[config.mk]
export PLATFORM = asap7
export DESIGN_NAME = note_window
export DESIGN_NICKNAME = d
export VERILOG_FILES = /design/src/rtl/note_window.sv
export SDC_FILE = /design/constraint.sdc
export NUM_CORES = 2
export LEC_CHECK = 0
export ABC_AREA = 1
export BUFFER_PORTS_ARGS = -buffer_cell BUFx2_ASAP7_75t_R
export CORE_MARGIN = 2.5
export CORE_UTILIZATION = 61
export CORNER = BC
export DETAILED_ROUTE_END_ITERATION = 8
export MAX_ROUTING_LAYER = M5
export PLACE_DENSITY = 0.89
export SKIP_CTS_REPAIR_TIMING = 1
export SYNTH_ARGS = -nofsm -noshare
export SYNTH_HDL_FRONTEND = slang
export SYNTH_HIERARCHICAL = 1
export SYNTH_MINIMUM_KEEP_SIZE = 0
export SYNTH_SLANG_ARGS = --single-unit
[constraint.sdc]
# times in ps, capacitances in fF
create_clock -name clk -period 800 [get_ports clk]
set_input_delay 40 -clock clk [delete_from_list [all_inputs] [get_ports clk]]
set_output_delay 40 -clock clk [all_outputs]
set_load 3 [all_outputs]
[src/rtl/note_window.sv]
// note_window: fixed pool of scrolling note slots with a 2-stage pixel query.
//
// Each slot ages by one on every beat48 tick, so its notes scroll from the
// right edge towards the left. Once a note has fully left the screen its slot
// is evicted. New notes enter through a valid/ready handshake and go into the
// lowest free slot. A pixel query returns whether any note covers (x, y), and
// the channel of the lowest-index covering slot.
//
// Ports:
//   clk, reset      system clock, synchronous active-high reset
//   tick            one-cycle pulse per beat48 step (ages all slots)
//   in_valid/ready  insertion handshake; ready while a slot is free
//   in_note         row of the new note
//   in_channel      channel of the new note
//   in_duration     length in ticks (0 behaves as 1)
//   clear           invalidate every slot (beats tick and insert)
//   q_valid, x, y   pixel query strobe and coordinates
//   r_valid         result strobe, 2 cycles after q_valid
//   on, channel     hit flag and winning channel (both 0 unless on)
//   occupancy       registered count of valid slots

// One note slot: holds its state, computes its next state and its hit flag
// for the query currently presented.
module note_slot #(
  parameter int NOTE_BITS       = 4,
  parameter int BEAT_BITS       = 8,
  parameter int CHANNEL_BITS    = 2,
  parameter int ROW_HEIGHT      = 30,
  parameter int PIXELS_PER_TICK = 4,
  parameter int WINDOW_TICKS    = 160,
  parameter int CW              = 16
) (
  input  logic                    clk,
  input  logic                    reset,
  input  logic                    clear,
  input  logic                    tick,
  input  logic                    load,
  input  logic [NOTE_BITS-1:0]    load_note,
  input  logic [CHANNEL_BITS-1:0] load_channel,
  input  logic [BEAT_BITS-1:0]    load_duration,
  input  logic [CW-1:0]           qd,
  input  logic [CW-1:0]           qy,
  input  logic                    q_in_range,
  output logic                    valid,
  output logic                    valid_next,
  output logic [CHANNEL_BITS-1:0] channel,
  output logic                    hit
);
  localparam int AGE_W = BEAT_BITS + 1;
  // Eviction compare is two bits wider than the duration so that
  // duration + WINDOW_TICKS can never wrap.
  localparam int EW    = BEAT_BITS + 2;

  logic [NOTE_BITS-1:0] note;
  logic [BEAT_BITS-1:0] dur;
  logic [AGE_W-1:0]     age;
  logic [AGE_W-1:0]     age_inc;
  logic [AGE_W-1:0]     age_next;
  logic                 evict;
  logic [AGE_W-1:0]     lo;
  logic [CW-1:0]        lo_px;
  logic [CW-1:0]        hi_px;
  logic [CW-1:0]        row_lo;

  // Age saturates at all-ones; eviction always happens long before that.
  assign age_inc = (&age) ? age : age + AGE_W'(1);
  assign evict   = EW'(age_inc) >= (EW'(dur) + EW'(WINDOW_TICKS));

  // A freshly loaded slot was invalid, so it is never aged in the same cycle.
  always_comb begin
    valid_next = valid;
    age_next   = age;
    if (clear) begin
      valid_next = 1'b0;
    end else if (load) begin
      valid_next = 1'b1;
      age_next   = '0;
    end else if (tick && valid) begin
      age_next = age_inc;
      if (evict) valid_next = 1'b0;
    end
  end

  always_ff @(posedge clk) begin
    if (reset) begin
      valid   <= 1'b0;
      age     <= '0;
      note    <= '0;
      dur     <= '0;
      channel <= '0;
    end else begin
      valid <= valid_next;
      age   <= age_next;
      if (load && !clear) begin
        note    <= load_note;
        dur     <= load_duration;
        channel <= load_channel;
      end
    end
  end

  // The note's tail sits at (age - dur) ticks from the right edge, its head at
  // age ticks. qd is the distance of the pixel from the right edge.
  assign lo     = (age > AGE_W'(dur)) ? (age - AGE_W'(dur)) : '0;
  assign lo_px  = CW'(lo)   * CW'(PIXELS_PER_TICK);
  assign hi_px  = CW'(age)  * CW'(PIXELS_PER_TICK);
  assign row_lo = CW'(note) * CW'(ROW_HEIGHT);

  assign hit = valid && q_in_range &&
               (lo_px < qd) && (qd <= hi_px) &&
               (row_lo <= qy) && (qy < row_lo + CW'(ROW_HEIGHT));
endmodule

module note_window #(
  parameter int SCREEN_WIDTH       = 640,
  parameter int SCREEN_HEIGHT      = 480,
  parameter int SCREEN_WIDTH_BITS  = 10,
  parameter int SCREEN_HEIGHT_BITS = 9,
  parameter int SLOTS              = 16,
  parameter int NOTE_BITS          = 4,
  parameter int BEAT_BITS          = 8,
  parameter int PIXELS_PER_TICK    = 4,
  parameter int CHANNELS           = 4,
  localparam int CHANNEL_BITS      = $clog2(CHANNELS),
  localparam int OCC_W             = $clog2(SLOTS + 1)
) (
  input  logic                          clk,
  input  logic                          reset,
  input  logic                          tick,
  input  logic                          in_valid,
  output logic                          in_ready,
  input  logic [NOTE_BITS-1:0]          in_note,
  input  logic [CHANNEL_BITS-1:0]       in_channel,
  input  logic [BEAT_BITS-1:0]          in_duration,
  input  logic                          clear,
  input  logic                          q_valid,
  input  logic [SCREEN_WIDTH_BITS-1:0]  x,
  input  logic [SCREEN_HEIGHT_BITS-1:0] y,
  output logic                          r_valid,
  output logic                          on,
  output logic [CHANNEL_BITS-1:0]       channel,
  output logic [OCC_W-1:0]              occupancy
);
  localparam int ROW_HEIGHT   = SCREEN_HEIGHT >> NOTE_BITS;
  localparam int WINDOW_TICKS = SCREEN_WIDTH / PIXELS_PER_TICK;
  localparam int CW           = 16;
  // vld_pipe[0] = stage-1 valid, vld_pipe[STAGES] = result valid.
  localparam int STAGES       = 1;

  logic [SLOTS-1:0]                   slot_valid;
  logic [SLOTS-1:0]                   slot_valid_next;
  logic [SLOTS-1:0]                   slot_hit;
  logic [SLOTS-1:0][CHANNEL_BITS-1:0] slot_chan;
  logic [SLOTS-1:0]                   ins_sel;
  logic                               ins_found;
  logic                               accept;
  logic [BEAT_BITS-1:0]               load_dur;
  logic [CW-1:0]                      qd;
  logic [CW-1:0]                      qy;
  logic                               q_in_range;
  logic [OCC_W-1:0]                   occ_next;
  logic [CHANNEL_BITS-1:0]            win_ch;

  logic [STAGES:0]                    vld_pipe;
  logic [SLOTS-1:0]                   hit_q;
  logic [CHANNEL_BITS-1:0]            win_ch_q;

  // in_ready is registered and only high while some slot is invalid, so an
  // accepted insert always finds a target in ins_sel.
  assign accept   = in_valid && in_ready;
  assign load_dur = (in_duration == '0) ? BEAT_BITS'(1) : in_duration;

  always_comb begin
    ins_sel   = '0;
    ins_found = 1'b0;
    for (int i = 0; i < SLOTS; i++) begin
      if (!slot_valid[i] && !ins_found) begin
        ins_sel[i] = 1'b1;
        ins_found  = 1'b1;
      end
    end
  end

  // Distance from the right edge: 1 at x = SCREEN_WIDTH-1, SCREEN_WIDTH at x = 0.
  assign q_in_range = CW'(x) < CW'(SCREEN_WIDTH);
  assign qd         = CW'(SCREEN_WIDTH) - CW'(x);
  assign qy         = CW'(y);

  for (genvar gi = 0; gi < SLOTS; gi++) begin : g_slot
    note_slot #(
      .NOTE_BITS       (NOTE_BITS),
      .BEAT_BITS       (BEAT_BITS),
      .CHANNEL_BITS    (CHANNEL_BITS),
      .ROW_HEIGHT      (ROW_HEIGHT),
      .PIXELS_PER_TICK (PIXELS_PER_TICK),
      .WINDOW_TICKS    (WINDOW_TICKS),
      .CW              (CW)
    ) u_slot (
      .clk           (clk),
      .reset         (reset),
      .clear         (clear),
      .tick          (tick),
      .load          (accept && ins_sel[gi]),
      .load_note     (in_note),
      .load_channel  (in_channel),
      .load_duration (load_dur),
      .qd            (qd),
      .qy            (qy),
      .q_in_range    (q_in_range),
      .valid         (slot_valid[gi]),
      .valid_next    (slot_valid_next[gi]),
      .channel       (slot_chan[gi]),
      .hit           (slot_hit[gi])
    );
  end

  always_comb begin
    occ_next = '0;
    for (int i = 0; i < SLOTS; i++) occ_next = occ_next + OCC_W'(slot_valid_next[i]);
  end

  always_ff @(posedge clk) begin
    if (reset) begin
      occupancy <= '0;
      in_ready  <= 1'b1;
    end else begin
      occupancy <= occ_next;
      in_ready  <= occ_next < OCC_W'(SLOTS);
    end
  end

  // The winning channel is captured alongside the hit vector so that a slot
  // reloaded while the query is in flight cannot change the answer.
  always_comb begin
    win_ch = '0;
    for (int i = SLOTS - 1; i >= 0; i--) begin
      if (slot_hit[i]) win_ch = slot_chan[i];
    end
  end

  always_ff @(posedge clk) begin
    if (reset) begin
      vld_pipe <= '0;
      hit_q    <= '0;
      win_ch_q <= '0;
      on       <= 1'b0;
      channel  <= '0;
    end else begin
      vld_pipe <= {vld_pipe[STAGES-1:0], q_valid};
      hit_q    <= q_valid ? slot_hit : '0;
      win_ch_q <= q_valid ? win_ch : '0;
      on       <= vld_pipe[0] && (|hit_q);
      channel  <= (vld_pipe[0] && (|hit_q)) ? win_ch_q : '0;
    end
  end

  assign r_valid = vld_pipe[STAGES];
endmodule

==> impl_metrics.ini <==
[worst_setup_path]
crit_arrival_ps = 732
cpPeakStageDelay_ps = 61
required_ps = 867
crit_chain = INVx1 -> AND4x1 -> AND2x4 -> AND4x2 -> AND4x2 -> AND3x1 -> INVx1 -> NOR2x1 -> INVx1 -> NAND2x1 -> FAx1 -> FAx1 -> INVx1 -> FAx1 -> INVx1 -> FAx1 -> AND2x2 -> FAx1 -> INVx1 -> AND3x1 -> AND2x2 -> INVx1
worstSetupStartpointType = flop
path_class = reg2reg
crit_path_frequent_cell = INVx1
critical-path-slowest-cell = INVx1
path_delay_family = simple AND/OR/NAND/NOR gates
cp_num_buf_inv = 7
crit_path_end_kind = flop
worstPathMaxFanout = 17

[die]
design.core.area_mm2 = 0.00120
initial_core_util = 0.617
rows = 128
die-width_um = 39.9
die_h_um = 39.9
die_area_mm2 = 0.00159
io_pins = 49

[grt]
grt_pass1_vias = 50600
gr-total-overflow = 0
grt_max_degree = 65
grtUsageTotal = 0.155
grt_first_pass_wirelength_um = 25500

[synth]
synthTopCellsByArea = DFFHQNx1, NOR2x1, AOI21x1
yosysTopAreaCell = DFFHQNx1
yosysUniqueCellTypes = 45
ys_ff_latch = 413
synthArstFlopShare = 0
yosysSeqAreaShare = 0.162
synth_cells = 6789
syn_avg_cell_area_um2 = 0.109
netlist_area_um2 = 743
synth_ff_type = DFFHQNx1
ys.warnings.count = 48
synth_top_area_frac = 0.162

[clocking]
cts-root-buf = BUFx8
clkTransAtPathRegs_ps = 17
insertion_delay_ps = 82
cts_buffers = 26
cts_tree = done
clock_sinks = 413
cts.path.max_buffers = 3
cts_htree_levels = 1

[drt]
wl_per_cell_um = 2.29
drtIter0Drc = 884
dr_wl_m3_um = 8490
wl_um = 16400
post_drt_via_cell_ratio = 7.80
first_pass_iters = 6
drc_errors = 0
routed-wl-m4_um = 2260
m2Wirelength_um = 5210
highest_layer = M5
vias = 55700
ant_nets = 0

[place]
gp_congestion = 0.692
dpl.hpwl_um = 12300
port-buffer-count = 47

[final_layout]
final_util = 0.627
final_common_cell = INVx1
num_antenna_cells = 0
num-nets-final = 6868
fillers = 5710
drive_gt1_frac = 0.283
mostFrequentLayoutCells = INVx1, NOR2x1, NAND2x1, OA21x2, AOI21x1
area_growth_pct = 1.57

[sta]
fin_crit_ps = 664
hold_violations = 0
setup-tns-final_ps = 0
period_share = 0.830
slew_violations = 0
whs_ps = 5.60
grt_setup_unrepaired = false
tightest_slew_ps = 240
fin_skew_ps = 10.4
setup_viol = 0
fmax_ghz = 1.51
slew_headroom = 0.250

[power_and_ir_drop]
ir_drop_mv = 2.36
cellPowerDensity_mw_per_mm2 = 2470
p_leak_nw = 551

[worst_hold_path]
holdCritPathClass = in2reg

[job]
drv_cap = 0

[status]
status = finished clean
==> metal layers <==
metal / global-route usage / up-vias
M7: - / -
M6: - / 0
M5: 0.0185 / 0
M4: 0.0221 / 272
M3: 0.266 / 3541
M2: 0.265 / 30100
M1: - / 21800
==> kinds of logic (layout without fill, tap and decap cells) <==
kind of cell	Yosys count	after routing	share of synthesized area
AO/OA/AOI/OAI	2062	2062	0.315
XOR/XNOR	332	332	0.0716
adder cells (fa/ha/maj)	73	73	0.0153
buffers and inverters	1434	1358	0.114
flip-flops	413	413	0.162
other	1	112	0.0000589
AND/OR/NAND/NOR	2474	2474	0.322
==> power breakdown <==
group	leakage [nW]	internal (W)	switching, W
sequential	68.1	0.000781	0.00000439
clock	11.5	0.000379	0.000341
combinational	472	0.000131	0.000230
total	551	0.00129	0.000575
==> cell usage after synthesis, types with 16 or more instances <==
master and number:
AO21x1 195, NOR2x1 930, XOR2x2 279, AOI211x1 17, OAI21x1 430, INVx1 1091
OAI22x1 48, OR2x2 37, BUFx2 68, OA22x2 16, AOI21x1 537, MAJx2 48
FAx1 25, OR3x1 16, INVx2 65, OA211x2 80, AOI22x1 48, NOR2x2 96
CKINVDCx16 16, OR4x1 32, INVx4 16, AND3x1 168, INVx3 49, BUFx6f 32
NOR3x1 48, BUFx3 65, XNOR2x2 53, OA21x2 563, OR5x1 17, NAND3x1 16
BUFx4f 16, BUFx12f 16, AND5x1 19, DFFHQNx1 413, NAND3x2 32, NAND2x2 65
AO22x1 96, AO31x2 16, NAND2x1 601, AO32x1 16, AND4x1 19, AND2x2 369
==> state kept, by name, indices dropped and copies added, names as in the netlist <==
signal / cells
g_slot.u_slot/channel: 32
in_ready: 1
g_slot.u_slot/note: 64
g_slot.u_slot/dur: 128
occupancy: 5
g_slot.u_slot/age: 144
win_ch_q: 2
channel: 2
hit_q: 16
on: 1
vld_pipe: 2
g_slot.u_slot/valid: 16
==> per-stage QoR <==
| stage | power [W] | area [µm²] | setup slack [ps] | instances |
|---|---|---|---|---|
| after floorplan | 0.00111 | 748 | 171 | 6900 |
| after global placement | 0.00116 | 742 | 159 | 7093 |
| after detailed placement | 0.00117 | 742 | 151 | 7093 |
| after CTS | 0.00186 | 755 | 153 | 7141 |
| after global routing | 0.00190 | 755 | 124 | 7145 |
| final | 0.00187 | 755 | 136 | 7145 |
==> worst paths after layout <==
| kind | slack [ps] | to | cells after the start | from |
|---|---|---|---|---|
| max | 136 | in_ready$_SDFF_PP1_ | 22 | g_slot[1].u_slot/valid$_SDFF_PP0_ |
| min | 6 | g_slot[13].u_slot/note[3]$_SDFFE_PP0P_ | 2 | in_note[3] |
| max reg2reg | 136 | in_ready$_SDFF_PP1_ | 22 | g_slot[1].u_slot/valid$_SDFF_PP0_ |
| min reg2reg | 35 | channel[1]$_SDFF_PP0_ | 1 | win_ch_q[1]$_SDFF_PP0_ |
==> area by class of cell <==
type / count / area [µm²] / area share
clock buffers: 35 / 10.1 / 0.0134
clock inverters: 13 / 2.84 / 0.00377
inverters: 1237 / 63.5 / 0.0841
multi-input cells: 4941 / 538 / 0.713
flip-flops and latches: 413 / 120 / 0.160
well taps: 321 / 9.36 / 0.0124
tie cells: 112 / 4.90 / 0.00649
repair buffers: 73 / 5.76 / 0.00763
Power figures use the tool's default switching activity.
